--- src/rtl/int_ctrl_pkg.sv ---
`default_nettype none
// ============================================================================
// Module   : int_ctrl_pkg
// Brief    : Shared types and AHB constants for the interrupt-controller
//            AHB-lite slave interface.
// Revision : 1.0 - initial release
// ============================================================================
package int_ctrl_pkg;

  // Bus-interface state machine encoding
  typedef enum logic [2:0] {
    ST_IDLE    = 3'd0,
    ST_WR      = 3'd1,
    ST_RD_WAIT = 3'd2,
    ST_RD_DATA = 3'd3,
    ST_ERR1    = 3'd4,
    ST_ERR2    = 3'd5
  } state_t;

  // HTRANS encodings
  localparam logic [1:0] c_htrans_idle   = 2'b00;
  localparam logic [1:0] c_htrans_busy   = 2'b01;
  localparam logic [1:0] c_htrans_nonseq = 2'b10;
  localparam logic [1:0] c_htrans_seq    = 2'b11;

  // HSIZE encodings supported by the register block
  localparam logic [2:0] c_hsize_byte = 3'd0;
  localparam logic [2:0] c_hsize_half = 3'd1;
  localparam logic [2:0] c_hsize_word = 3'd2;

  // HRESP codes
  localparam logic c_hresp_okay  = 1'b0;
  localparam logic c_hresp_error = 1'b1;

endpackage : int_ctrl_pkg
`default_nettype wire

--- src/rtl/int_ctrl_strb_dec.sv ---
`default_nettype none
// ============================================================================
// Module   : int_ctrl_strb_dec
// Brief    : Combinational byte-lane decode and illegal-transfer detection
//            from HSIZE and the low address bits.
// Revision : 1.0 - initial release
// ============================================================================
module int_ctrl_strb_dec
  import int_ctrl_pkg::*;
(
  input  logic [2:0] i_size,
  input  logic [1:0] i_addr_lo,
  output logic [3:0] o_strobe,
  output logic       o_illegal
);

  // Lane select per size; misaligned or oversized transfers flagged illegal
  always_comb begin
    o_strobe  = 4'b0000;
    o_illegal = 1'b0;
    case (i_size)
      c_hsize_byte: o_strobe = 4'b0001 << i_addr_lo;
      c_hsize_half: begin
        o_strobe  = i_addr_lo[1] ? 4'b1100 : 4'b0011;
        o_illegal = i_addr_lo[0];
      end
      c_hsize_word: begin
        o_strobe  = 4'b1111;
        o_illegal = |i_addr_lo;
      end
      default:      o_illegal = 1'b1;
    endcase
  end

endmodule : int_ctrl_strb_dec
`default_nettype wire

--- src/rtl/int_ctrl_ahb_if.sv ---
`default_nettype none
// ============================================================================
// Module   : int_ctrl_ahb_if
// Brief    : AHB-lite slave front end for the interrupt-controller register
//            block. Zero-wait writes, one-wait reads, two-cycle ERROR.
// Revision : 1.0 - initial release
// ============================================================================
module int_ctrl_ahb_if
  import int_ctrl_pkg::*;
#(
  parameter int ADDRWIDTH = 12
) (
  input  logic                 hclk,
  input  logic                 hresetn,
  input  logic                 hsels,
  input  logic [ADDRWIDTH-1:0] haddrs,
  input  logic [1:0]           htranss,
  input  logic [2:0]           hsizes,
  input  logic                 hwrites,
  input  logic                 hreadys,
  input  logic [31:0]          hwdatas,
  output logic                 hreadyouts,
  output logic                 hresps,
  output logic [31:0]          hrdatas,
  output logic [ADDRWIDTH-1:0] addr,
  output logic                 read_en,
  output logic                 write_en,
  output logic [3:0]           byte_strobe,
  output logic [31:0]          wdata,
  input  logic [31:0]          rdata
);

  state_t                 r_state;
  logic                   r_hreadyout;
  logic                   r_hresp;
  logic [31:0]            r_hrdata;
  logic [ADDRWIDTH-1:0]   r_addr;
  logic                   r_read_en;
  logic                   r_write_en;
  logic [3:0]             r_byte_strobe;

  logic                   w_accept;
  logic [3:0]             w_strobe;
  logic                   w_illegal;
  logic                   w_unused;

  // Only NONSEQ/SEQ matter; bit 0 distinguishes them and is not needed
  assign w_unused = htranss[0];
  assign w_accept = hsels & hreadys & htranss[1];

  int_ctrl_strb_dec u_strb_dec (
    .i_size    (hsizes),
    .i_addr_lo (haddrs[1:0]),
    .o_strobe  (w_strobe),
    .o_illegal (w_illegal)
  );

  // Transfer FSM; every bus and strobe output is registered here
  always_ff @(posedge hclk or negedge hresetn) begin
    if (!hresetn) begin
      r_state       <= ST_IDLE;
      r_hreadyout   <= 1'b1;
      r_hresp       <= c_hresp_okay;
      r_hrdata      <= 32'h0;
      r_addr        <= '0;
      r_read_en     <= 1'b0;
      r_write_en    <= 1'b0;
      r_byte_strobe <= 4'b0000;
    end else begin
      r_read_en  <= 1'b0;
      r_write_en <= 1'b0;
      case (r_state)
        ST_RD_WAIT: begin
          // Register-block data is captured while read_en is high
          r_hrdata    <= rdata;
          r_state     <= ST_RD_DATA;
          r_hreadyout <= 1'b1;
          r_hresp     <= c_hresp_okay;
        end
        ST_ERR1: begin
          r_state     <= ST_ERR2;
          r_hreadyout <= 1'b1;
          r_hresp     <= c_hresp_error;
        end
        default: begin
          // IDLE, WR, RD_DATA and ERR2 can all take a new address phase
          if (w_accept && w_illegal) begin
            r_state     <= ST_ERR1;
            r_hreadyout <= 1'b0;
            r_hresp     <= c_hresp_error;
          end else if (w_accept) begin
            r_addr        <= haddrs;
            r_byte_strobe <= w_strobe;
            r_hresp       <= c_hresp_okay;
            if (hwrites) begin
              r_state     <= ST_WR;
              r_write_en  <= 1'b1;
              r_hreadyout <= 1'b1;
            end else begin
              r_state     <= ST_RD_WAIT;
              r_read_en   <= 1'b1;
              r_hreadyout <= 1'b0;
            end
          end else begin
            r_state     <= ST_IDLE;
            r_hreadyout <= 1'b1;
            r_hresp     <= c_hresp_okay;
          end
        end
      endcase
    end
  end

  assign hreadyouts  = r_hreadyout;
  assign hresps      = r_hresp;
  assign hrdatas     = r_hrdata;
  assign addr        = r_addr;
  assign read_en     = r_read_en;
  assign write_en    = r_write_en;
  assign byte_strobe = r_byte_strobe;
  assign wdata       = hwdatas;

endmodule : int_ctrl_ahb_if
`default_nettype wire

--- config.mk ---
export PLATFORM = asap7
export DESIGN_NAME = int_ctrl_ahb_if
export DESIGN_NICKNAME = d
export VERILOG_FILES = /design/src/rtl/int_ctrl_pkg.sv /design/src/rtl/int_ctrl_strb_dec.sv /design/src/rtl/int_ctrl_ahb_if.sv
export SDC_FILE = /design/constraint.sdc
export NUM_CORES = 1
export LEC_CHECK = 0
export BUFFER_PORTS_ARGS = -buffer_cell BUFx4_ASAP7_75t_R
export CORE_ASPECT_RATIO = 2
export CORE_MARGIN = 1.5
export CORE_UTILIZATION = 45
export CORNER = BC
export DETAILED_ROUTE_END_ITERATION = 10
export GPL_TIMING_DRIVEN = 0
export PLACE_DENSITY = 0.81
export SLEW_MARGIN = 20
export SYNTH_ARGS = -nofsm -noshare
export SYNTH_HDL_FRONTEND = slang
export SYNTH_HIERARCHICAL = 1
export SYNTH_MINIMUM_KEEP_SIZE = 0
export SYNTH_SLANG_ARGS = --single-unit
--- constraint.sdc ---
# times in ps, capacitances in fF
create_clock -name hclk -period 210 [get_ports hclk]
set_clock_uncertainty 20 [all_clocks]
set_input_delay 42 -clock hclk [delete_from_list [all_inputs] [get_ports hclk]]
set_output_delay 42 -clock hclk [all_outputs]
set_load 2 [all_outputs]
**Yosys cells after proc, flatten, opt, wreduce, memory -nomap -nowiden**

Cells that the tools add are included.

- Register bits after elaboration: 55
- Output and inout bits: 84
- Logic and storage cells: 42

- Eq/ne operators: 4
- Shifts and indexed selects: 1
- Multiplexer cells: 20
- Bitwise gates (word level): 4
- Reduce and logical (&&, ||, !) cells: 5

Operators with widths:

| kind | number |
|---|---|
| two-way mux 1 bit | 12 |
| one-hot mux 4 bit (3 select lines) | 1 |
| equality test 3 x 2 -> 1 bit (second input constant) | 2 |
| two-way mux 3 bit | 2 |
| one-hot mux 3 bit (2 select lines) | 1 |
| two-way mux 4 bit | 1 |
| OR reduction 2 bit | 2 |
| left shift 1 x 2 -> 4 bit (first input constant) | 1 |
| equality test 3 x 1 -> 1 bit (second input constant) | 1 |
| equality test 3 bit (second input constant) | 1 |
| logical NOT 3 bit | 1 |
| one-hot mux 1 bit (3 select lines) | 1 |
| AND reduction 3 bit | 1 |
| AND 1 bit | 2 |
| two-way mux 2 bit | 1 |
| inverter 1 bit | 2 |
| one-hot mux 1 bit (2 select lines) | 1 |
| logical AND 1 bit | 1 |

**Longest topological paths before layout**

Gate-level depths: netlist of run 1.

- Depth after elaboration: 5
- Mapped depth: 6
- Mapped depth without buffers: 5

**Hierarchy**

The synthesis of run 1 kept the hierarchy.

Modules (own cells, without submodules):

| module | times used | cells each | area an instance (um^2) | seq. area each (um^2) |
|---|---|---|---|---|
| int_ctrl_ahb_if | 1 | 259 | 36.144 | 20.470 |
| int_ctrl_strb_dec | 1 | 14 | 1.341 | 0.000 |

**Least setup slack after synthesis of run 1**

OpenSTA, ideal clock, no wires.

- Path kind: input-to-reg
- Start: input port hsizes[0]
- End: register r_addr[0], in the netlist addr[0]
- Setup time: 14.7 ps
- Data arrival time: 152.5 ps
- Path slack: 22.8 ps
- Stages: 6
- Buffers on the path: 1
- Cell sequence: OR3x1 AO21x1 AO211x2 INVx3 BUFx6f OA21x2

- Cells in the longest elaborated chain, start to end: 5

RTL lines:

| what | line | text |
|---|---|---|
| from (decl) | int_ctrl_ahb_if.sv:18 | `input logic [2:0] hsizes,` |
| equality test 3 x 2 -> 1 bit (tied with other cells) | int_ctrl_strb_dec.sv:21 | `case (i_size)` |
| one-hot mux 1 bit (3 select lines) (*) | int_ctrl_strb_dec.sv:21 |  |
| named net w_illegal | int_ctrl_ahb_if.sv:44 | `logic w_illegal;` |
| logical AND 1 bit (*) | int_ctrl_ahb_if.sv:87 | `if (w_accept && w_illegal) begin` |
| inverter 1 bit (no line) (*) | - |  |
| AND reduction 3 bit (no line) (*) | - |  |
| to (signal assigned) | int_ctrl_ahb_if.sv:92 | `r_addr <= haddrs;` |
| to (decl) | int_ctrl_ahb_if.sv:37 | `logic [ADDRWIDTH-1:0] r_addr;` |

Mark *: on every way through the listed nets, which the timed path passes. The rest lies on a longest branch.
A chain may end at the register's enable or synchronous reset.

**Final worst setup path of run 1**

- Start: register r_state[1]
- End: register r_addr[7], in the netlist addr[7]

- Cells in the longest elaborated chain, start to end: 4

RTL lines:

| what | line | text |
|---|---|---|
| from (decl) | int_ctrl_ahb_if.sv:33 | `state_t r_state;` |
| from (signal assigned) | int_ctrl_ahb_if.sv:61 | `r_state <= ST_IDLE;` |
| from (signal assigned) | int_ctrl_ahb_if.sv:76 | `r_state <= ST_RD_DATA;` |
| from (signal assigned) | int_ctrl_ahb_if.sv:81 | `r_state <= ST_ERR2;` |
| equality test 3 bit or equality test 3 x 2 -> 1 bit (tied branches) | int_ctrl_ahb_if.sv:72 | `case (r_state)` |
| OR reduction 2 bit (no line) (*) | - |  |
| inverter 1 bit (no line) (*) | - |  |
| AND reduction 3 bit (no line) (*) | - |  |

Every way passes the cells marked *; elsewhere a longest branch is shown, timed or not.

==> results.txt, run 1 <==
DP Wirelength: 812.6 µm
max_cap viols: 0
min-delay src: hwrites
Yosys reg bits: 54
Wirelength per Cell: 1.692 µm
Diodes inserted: 0
total CTS buffers: 5
fin crit period: 196.3 ps
Rel. slew slack: 66.23%
top_reg_cell synth: DFFASRHQNx1
Die Y: 15.91 µm
Power, Total: 1.715 mW
clock-pin slew on the worst setup and hold paths: 20 ps
critical path peak fanout: 10
largest net degree at the start of global routing: 55
slowest stage cell, crit path: DFFASRHQNx1
Skew-Pair Late Insertion Delay: 43 ps
Fin Hold WS: 2.118 ps
Initial Util: 45.97%
die area: 150.4 µm²
CTS tree: built
Final WS setup: 13.68 ps
CP max stage delay: 54 ps
HP Class: input pin to flip-flop
die width: 9.453 µm
CP bufs+invs: 2
Avg Inst Size Synth: 0.1373 µm²
synth unique cells: 21
worst flop-to-flop path startpoint: r_state[1]
Hold Path Depth: 3
CP cell instances: XOR2x1 > AO211x2 > INVx3 > BUFx6f > AO21x2
worst vdd ir: 5.422 mV
Tcrit/Tclk final: 93.48%
reg2reg end: addr[7]
RSZ-0062 raised after global routing: no
H-tree levels: 2
Starting DRT DRC Count: 35
CTS Buffer Depth: 2
PwrDens: 29,520 nW/µm²
actual slew at the worst max-slew pin: 108.1 ps
total wire length: 976 µm
first-pass GRT wire length: 1499 µm
Fmax achieved: 5094 MHz
netlist area before placement: 37.49 µm²
post-synthesis sequential area ratio: 54.61%
Vias: 2,959
static leakage: 29.93 nW
Worst Path Required: 221 ps
Hold Path End: read_en
DRC: 0
number of global-route vias before repair: 3,061
Cell Area, Placed: 56.42 µm²
Mapped Cells: 273
max-slew violations: 0
grt ovf: 0
top cell type's share of synthesized area: 54.61%
Post-CTS Setup Inserts: 0
gr usage total: 7.887%
GPL Wtd Cong: 0.5368
std cell rows: 47
clock root buffer: BUFx4
share of cells above drive strength 1: 55.90%
post-route core utilization: 71.25%
most common cell in the netlist: INVx1
count of final setup violators: 0
Synth area leader: DFFASRHQNx1
R2R depth: 5
synth top area cells: DFFASRHQNx1 (55%), AND2x2 (11%), AO21x1 (8.4%)
nets: 569
design area: 58.10 µm²
clock sinks: 54
startpoint types: flip-flop
ANT nets after route: 0
Final Hold Fails: 0
core area: 81.55 µm²
synth cell count leaders: INVx1 (56), DFFASRHQNx1 (54), AND2x2 (45), BUFx2 (38), AO21x1 (36)
CP arrival: 207 ps
1st-pass router iterations: 4
yosys warns: 33
reg2reg setup slack: 14 ps
vias per cell: 5.128
number of port buffers: 136
Area Overhead vs Synth: 55.00%
CP top delay family: flip-flops
I/O pin count: 170
worst slack at placement: -10.86 ps
Crit Path Category: flip-flop to flip-flop
crit path capture type: flip-flop
status: finished clean
async set-reset flop share out of synthesis: 100.0%
-- routing by layer --
layer  vias up  routed length, µm  global-route usage [%]
M6           0                  0                       0
M3         218                453                   16.05
M2        1489                300                   13.98
M4          96                114                   4.111
M5           0                107                   4.680
M1        1156                  -                       -
M7           -                  0                       0
-- placed cells by master, fill, tap and decap left out --
cell	Yosys	layout
NAND3x1	1	1
DFFASRHQNx1	54	54
OR3x1	2	2
BUFx4	0	141
AO221x1	1	1
AND3x1	1	1
INVx3	2	2
TIEHIx1	1	54
AND2x2	45	45
BUFx2	38	54
NOR2x1	2	2
AO211x2	1	1
OR2x2	5	5
OA21x2	10	10
AO22x1	1	1
AO21x1	36	36
XOR2x1	1	1
AO21x2	10	10
AO32x1	1	1
INVx1	56	56
AOI21x1	3	3
BUFx6f	2	2
-- power by group --
group          internal (mW)  total [mW]  leakage (nW)  switching (mW)
sequential             0.596       0.655          5.92          0.0586
combinational          0.516       0.878          23.5           0.362
clock                 0.0699       0.183         0.468           0.113
total                   1.18        1.72          29.9           0.533
-- tightest hold or removal path, delay by kind of cell --
family,cells,cell delay (ps)
buf+inv,2,27
simple gates,1,9
-- through the flow --
stage                     TNS [ps]  cells
after global routing             0    577
after detailed placement    -109.2    556
after floorplan                  0    326
after CTS                        0    575
final                            0    577
after global placement      -109.0    556
-- logic make-up (layout without fill, tap and decap cells) --
group                  after synthesis  count (layout)  synth area share, %
AND/OR/NAND/NOR                     56              56                13.26
XOR/XNOR                             1               1               0.4667
other                                1              54               0.1167
buffers and inverters               98             255                15.09
AO/OA/AOI/OAI                       63              63                16.45
flip-flops                          54              54                54.61
-- sequential cells by signal (all words and copies together) (netlist names) --
signal	flops
r_state	2
read_en	1
hresps	1
write_en	1
hreadyouts	1
hrdatas	32
addr	12
byte_strobe	4
-- what timing repair did --
action,CTS,global route
hold buffers,12,2
hold endpoints to repair,63,4
endpoints found under the setup margin,0,0
gates resized for setup,0,0
-- area by class of cell --
class                           instances  area (µm²)
Fill cell                             452       23.44
Sequential cell                        54       20.47
Timing Repair Buffer                  150       14.90
Multi-Input combinational cell        120       11.31
Buffer                                 40       3.062
Tap cell                               94       2.741
Inverter                               58       2.595
Tie cell                               54       2.362
Clock buffer                            7      0.6561
-- how the worst max path moves through the flow --
stage	slack, ps	cells past startpoint	from	to
floorplan	23	6	hsizes[0]	addr[0]
global placement	-11	7	haddrs[0]	addr[5]
detailed placement	-11	7	haddrs[0]	addr[5]
CTS	12	2	hresps	hresps
global route	6	2	hresps	hresps
finish	14	5	r_state[1]	addr[7]
Note: power is estimated with default switching activity, not from simulation.
==> run 2, diff against run 1 <==
--- a/config.mk
+++ b/config.mk
@@ -8,11 +8,11 @@
 export BUFFER_PORTS_ARGS = -buffer_cell BUFx4_ASAP7_75t_R
 export CORE_ASPECT_RATIO = 2
 export CORE_MARGIN = 1.5
-export CORE_UTILIZATION = 45
+export CORE_UTILIZATION = 46
 export CORNER = BC
 export DETAILED_ROUTE_END_ITERATION = 10
 export GPL_TIMING_DRIVEN = 0
-export PLACE_DENSITY = 0.81
+export PLACE_DENSITY = 0.82
 export SLEW_MARGIN = 20
 export SYNTH_ARGS = -nofsm -noshare
 export SYNTH_HDL_FRONTEND = slang
==> results.txt, run 2 (synthesis results as in run 1) <==
number of flip-flops in the largest register: 32
min-delay src: hwrites
DRC: 0
Area Overhead vs Synth: 55.74%
Worst setup startpoint: r_state[1]
H-tree levels: 2
multi-input logic area: 11.31 µm²
vias per cell: 5.212
HP Class: input pin to flip-flop
Fin Hold WS: 1.454 ps
Fmax achieved: 5032 MHz
post_cts resized: 0
nets: 569
clock sinks: 54
Initial Util: 47.77%
Tcrit/Tclk final: 94.64%
total wire length: 977 µm
Cell Area, Placed: 56.37 µm²
worst vdd ir: 6.636 mV
largest net degree at the start of global routing: 55
M2 WL: 295 µm
Layout Cells excl Fill: 576
gr usage total: 8.126%
core area: 78.47 µm²
commonest cells after routing, fill and taps aside: BUFx4 (141), INVx1 (56), DFFASRHQNx1 (54), TIEHIx1 (54), BUFx2 (53)
Vias: 3,002
Skew-Pair Late Insertion Delay: 43 ps
Crit Path Category: flip-flop to flip-flop
first-pass GRT wire length: 1523 µm
ANT nets after route: 0
worst slack at placement: -11.36 ps
std cell rows: 46
post-route core utilization: 74.40%
count of final setup violators: 0
M4 Wirelength: 115 µm
RSZ-0062 raised after global routing: no
status: finished clean
clock root buffer: BUFx4
Rel. slew slack: 63.55%
CTS Buffer Depth: 2
design area: 58.38 µm²
number of port buffers: 136
CP cell instances: XOR2x1 > AO211x2 > INVx3 > BUFx6f > AO21x2
register area: 20.47 µm²
number of global-route vias before repair: 3,006
PwrDens: 30,220 nW/µm²
die width: 9.383 µm
Worst Path Required: 222 ps
static leakage: 30.26 nW
Diodes inserted: 0
Die Y: 15.77 µm
clock-pin slew on the worst setup and hold paths: 20 ps
Wirelength per Cell: 1.696 µm
CTS tree: built
actual slew at the worst max-slew pin: 116.6 ps
die area: 147.9 µm²
total CTS buffers: 5
worst flop-to-flop path startpoint: r_state[1]
DP Wirelength: 814.1 µm
critical path peak fanout: 10
grt ovf: 0
wire length on M3: 467 µm
max_cap viols: 0
max-slew violations: 0
startpoint types: flip-flop
Final WS setup: 11.26 ps
Starting DRT DRC Count: 19
share of cells above drive strength 1: 55.99%
crit path capture type: flip-flop
fill count: 410
slowest stage cell, crit path: DFFASRHQNx1
1st-pass router iterations: 4
placed cells: 554
GPL Wtd Cong: 0.5508
Final Hold Fails: 0
I/O pin count: 170
most common cell after layout, fill and taps aside: BUFx4
fin crit period: 198.7 ps
CP max stage delay: 55 ps
CP arrival: 211 ps
-- run 2: final timing paths --
kind	end	slack [ps]	cells past startpoint
max	addr[10]	11	5
min	read_en	1	3
max reg2reg	addr[10]	11	5
min reg2reg	hrdatas[30]	28	2
max in group asynchronous	hreadyouts	97	3
min in group asynchronous	hrdatas[26]	11	3
-- run 2: timing repair --
action,CTS,global route
hold buffers,13,1
setup buffers,0,0
hold endpoints to repair,66,10
-- run 2: worst max-delay path: cells and delay by family (launching register included) --
kind | cells | cell delay, ps
compound gates | 2 | 47
xor+xnor | 1 | 25
buf+inv | 2 | 36
flops | 1 | 55
-- run 2: power by group --
group          switching [mW]  internal [mW]
sequential             0.0574          0.596
clock                   0.117          0.117
combinational           0.361          0.516
-- run 2: area by class of cell --
class / count / share of cell area, %
inverter: 58 / 4.446
sequential: 54 / 35.06
tap: 92 / 4.595
buffer: 40 / 5.245
tie: 54 / 4.046
timing repair buffer: 150 / 25.52
multi-input combinational: 120 / 19.38
clock buffer: 8 / 1.698
-- run 2: metal layers --
metal,up-vias,track usage (%),share of wire [%]
M1,1157,-,-
M2,1537,14.13,30
M3,218,16.58,48
M4,90,4.446,12
M5,0,4.739,10
M6,0,0,0
M7,-,0,0
-- run 2: through the flow --
| step | power [mW] | setup TNS [ps] |
|---|---|---|
| final | 1.764 | 0 |
| after global routing | 1.827 | 0 |
| after CTS | 1.777 | 0 |
| after detailed placement | 1.542 | -112.8 |
| after global placement | 1.532 | -109.4 |
| after floorplan | 1.124 | 0 |
==> run 3, diff against run 2 <==
--- a/config.mk
+++ b/config.mk
@@ -6,7 +6,7 @@
 export NUM_CORES = 1
 export LEC_CHECK = 0
 export BUFFER_PORTS_ARGS = -buffer_cell BUFx4_ASAP7_75t_R
-export CORE_ASPECT_RATIO = 2
+export CORE_ASPECT_RATIO = 1.25
 export CORE_MARGIN = 1.5
 export CORE_UTILIZATION = 46
 export CORNER = BC
==> results.txt, run 3 (synthesis results as in run 1) <==
status: finished clean
count of final setup violators: 0
actual slew at the worst max-slew pin: 107.7 ps
total CTS buffers: 5
clock sinks: 54
HP Class: input pin to asynchronous set/reset pin
Die Y: 13.09 µm
die width: 11.07 µm
startpoint types: flip-flop
fill count: 427
number of global-route vias before repair: 3,047
PwrDens: 30,130 nW/µm²
std cell rows: 36
Post-CTS Setup Inserts: 0
Fin Hold WS: 0.6271 ps
setup total negative slack: 0 ps
Area Overhead vs Synth: 53.79%
clock-pin slew on the worst setup and hold paths: 33 ps
I/O pin count: 170
CP arrival: 209 ps
DRC: 0
GPL Wtd Cong: 0.5346
Layout Cells excl Fill: 556
CP bufs+invs: 2
M2 WL: 283 µm
1st-pass router iterations: 2
die area: 145.0 µm²
largest net degree at the start of global routing: 55
Fmax achieved: 5047 MHz
most common cell after layout, fill and taps aside: BUFx4
CP max stage delay: 57 ps
commonest cells after routing, fill and taps aside: BUFx4 (136), BUFx2 (58), INVx1 (56)
ANT nets after route: 0
nets: 569
number of flip-flops in the largest register: 32
clock root buffer: BUFx2
Starting DRT DRC Count: 65
Diodes inserted: 0
static leakage: 30.10 nW
crit path capture type: flip-flop
DP Wirelength: 791.8 µm
max_cap viols: 0
worst vdd ir: 6.291 mV
Final WS setup: 11.87 ps
vias per cell: 5.363
fin crit period: 198.1 ps
number of port buffers: 136
CP cell instances: XOR2x1 > AO211x2 > INVx3 > BUFx6f > AO21x2
first-pass GRT wire length: 1503 µm
placed cells: 534
wire length on M3: 440 µm
RSZ-0062 raised after global routing: no
Wirelength per Cell: 1.710 µm
critical path peak fanout: 10
Initial Util: 47.93%
slowest stage cell, crit path: DFFASRHQNx1
Tcrit/Tclk final: 94.35%
share of cells above drive strength 1: 55.99%
max-slew violations: 0
CP top delay family: flip-flops
Crit Path Category: flip-flop to flip-flop
Final Hold Fails: 0
core area: 78.21 µm²
H-tree levels: 2
total wire length: 951 µm
Vias: 2,982
grt ovf: 0
CTS tree: built
CTS Buffer Depth: 2
Rel. slew slack: 66.34%
gr usage total: 8.052%
Worst Path Required: 220 ps
Skew-Pair Late Insertion Delay: 42 ps
M4 Wirelength: 117 µm
worst slack at placement: -10.62 ps
## run 3: path summary, 6_finish.rpt
kind,startpoint,end,slack (ps),cells after the start
setup reg to reg,r_state[1],addr[8],12,5
setup / recovery,r_state[1],addr[8],12,5
hold / removal,hresetn,hrdatas[17],0.6,2
max in group asynchronous,hresetn,hreadyouts,115,2
hold reg to reg,hrdatas[10],hrdatas[10],28,2
min in group hclk,rdata[30],hrdatas[30],6,3
## run 3: report_power, final
group / total [mW] / leakage [nW] / switching, mW / internal, mW
logic: 0.875 / 23.5 / 0.358 / 0.516
clock network: 0.209 / 0.641 / 0.116 / 0.0925
registers: 0.653 / 5.92 / 0.0574 / 0.596
total: 1.74 / 30.1 / 0.532 / 1.20
## run 3: cell type report
cell class,count,area [µm²],share of cell area (%)
Sequential cell,54,20.47,35.51
Timing Repair Buffer,150,14.90,25.85
Multi-Input combinational cell,120,11.31,19.63
Buffer,40,3.062,5.311
Inverter,58,2.595,4.502
Tie cell,54,2.362,4.097
Tap cell,72,2.100,3.642
Clock buffer,8,0.8456,1.467
## run 3: worst reg2reg max path, stage delays in order, from the launching register on
cell         delay [ps]
DFFASRHQNx1          57
XOR2x1               25
AO211x2              31
INVx3                18
BUFx6f               19
AO21x2               17
## run 3: routing by layer
metal  GRT usage [%]  part of all wire, %  vias up
M1                 -                    -     1156
M2             14.94                   30     1464
M3             16.14                   46      245
M4             4.162                   12      113
M5             4.518                   12        2
M6                 0                    0        2
M7                 0                    0        -
## run 3: metrics by stage
stage / util, % / area, µm² / power (mW)
6_report: 73.71 / 57.65 / 1.737
5_1_grt: 73.71 / 57.65 / 1.802
4_1_cts: 73.71 / 57.65 / 1.753
3_5_place_dp: 71.33 / 55.78 / 1.541
3_3_place_gp: 71.33 / 55.78 / 1.532
2_1_floorplan: - / 39.80 / 1.124
## run 3: what timing repair did
action	4_1_cts	5_1_grt
hold buffers	14	0
endpoints found under the hold margin	68	0
endpoints found under the setup margin	0	0
resized for setup	0	0
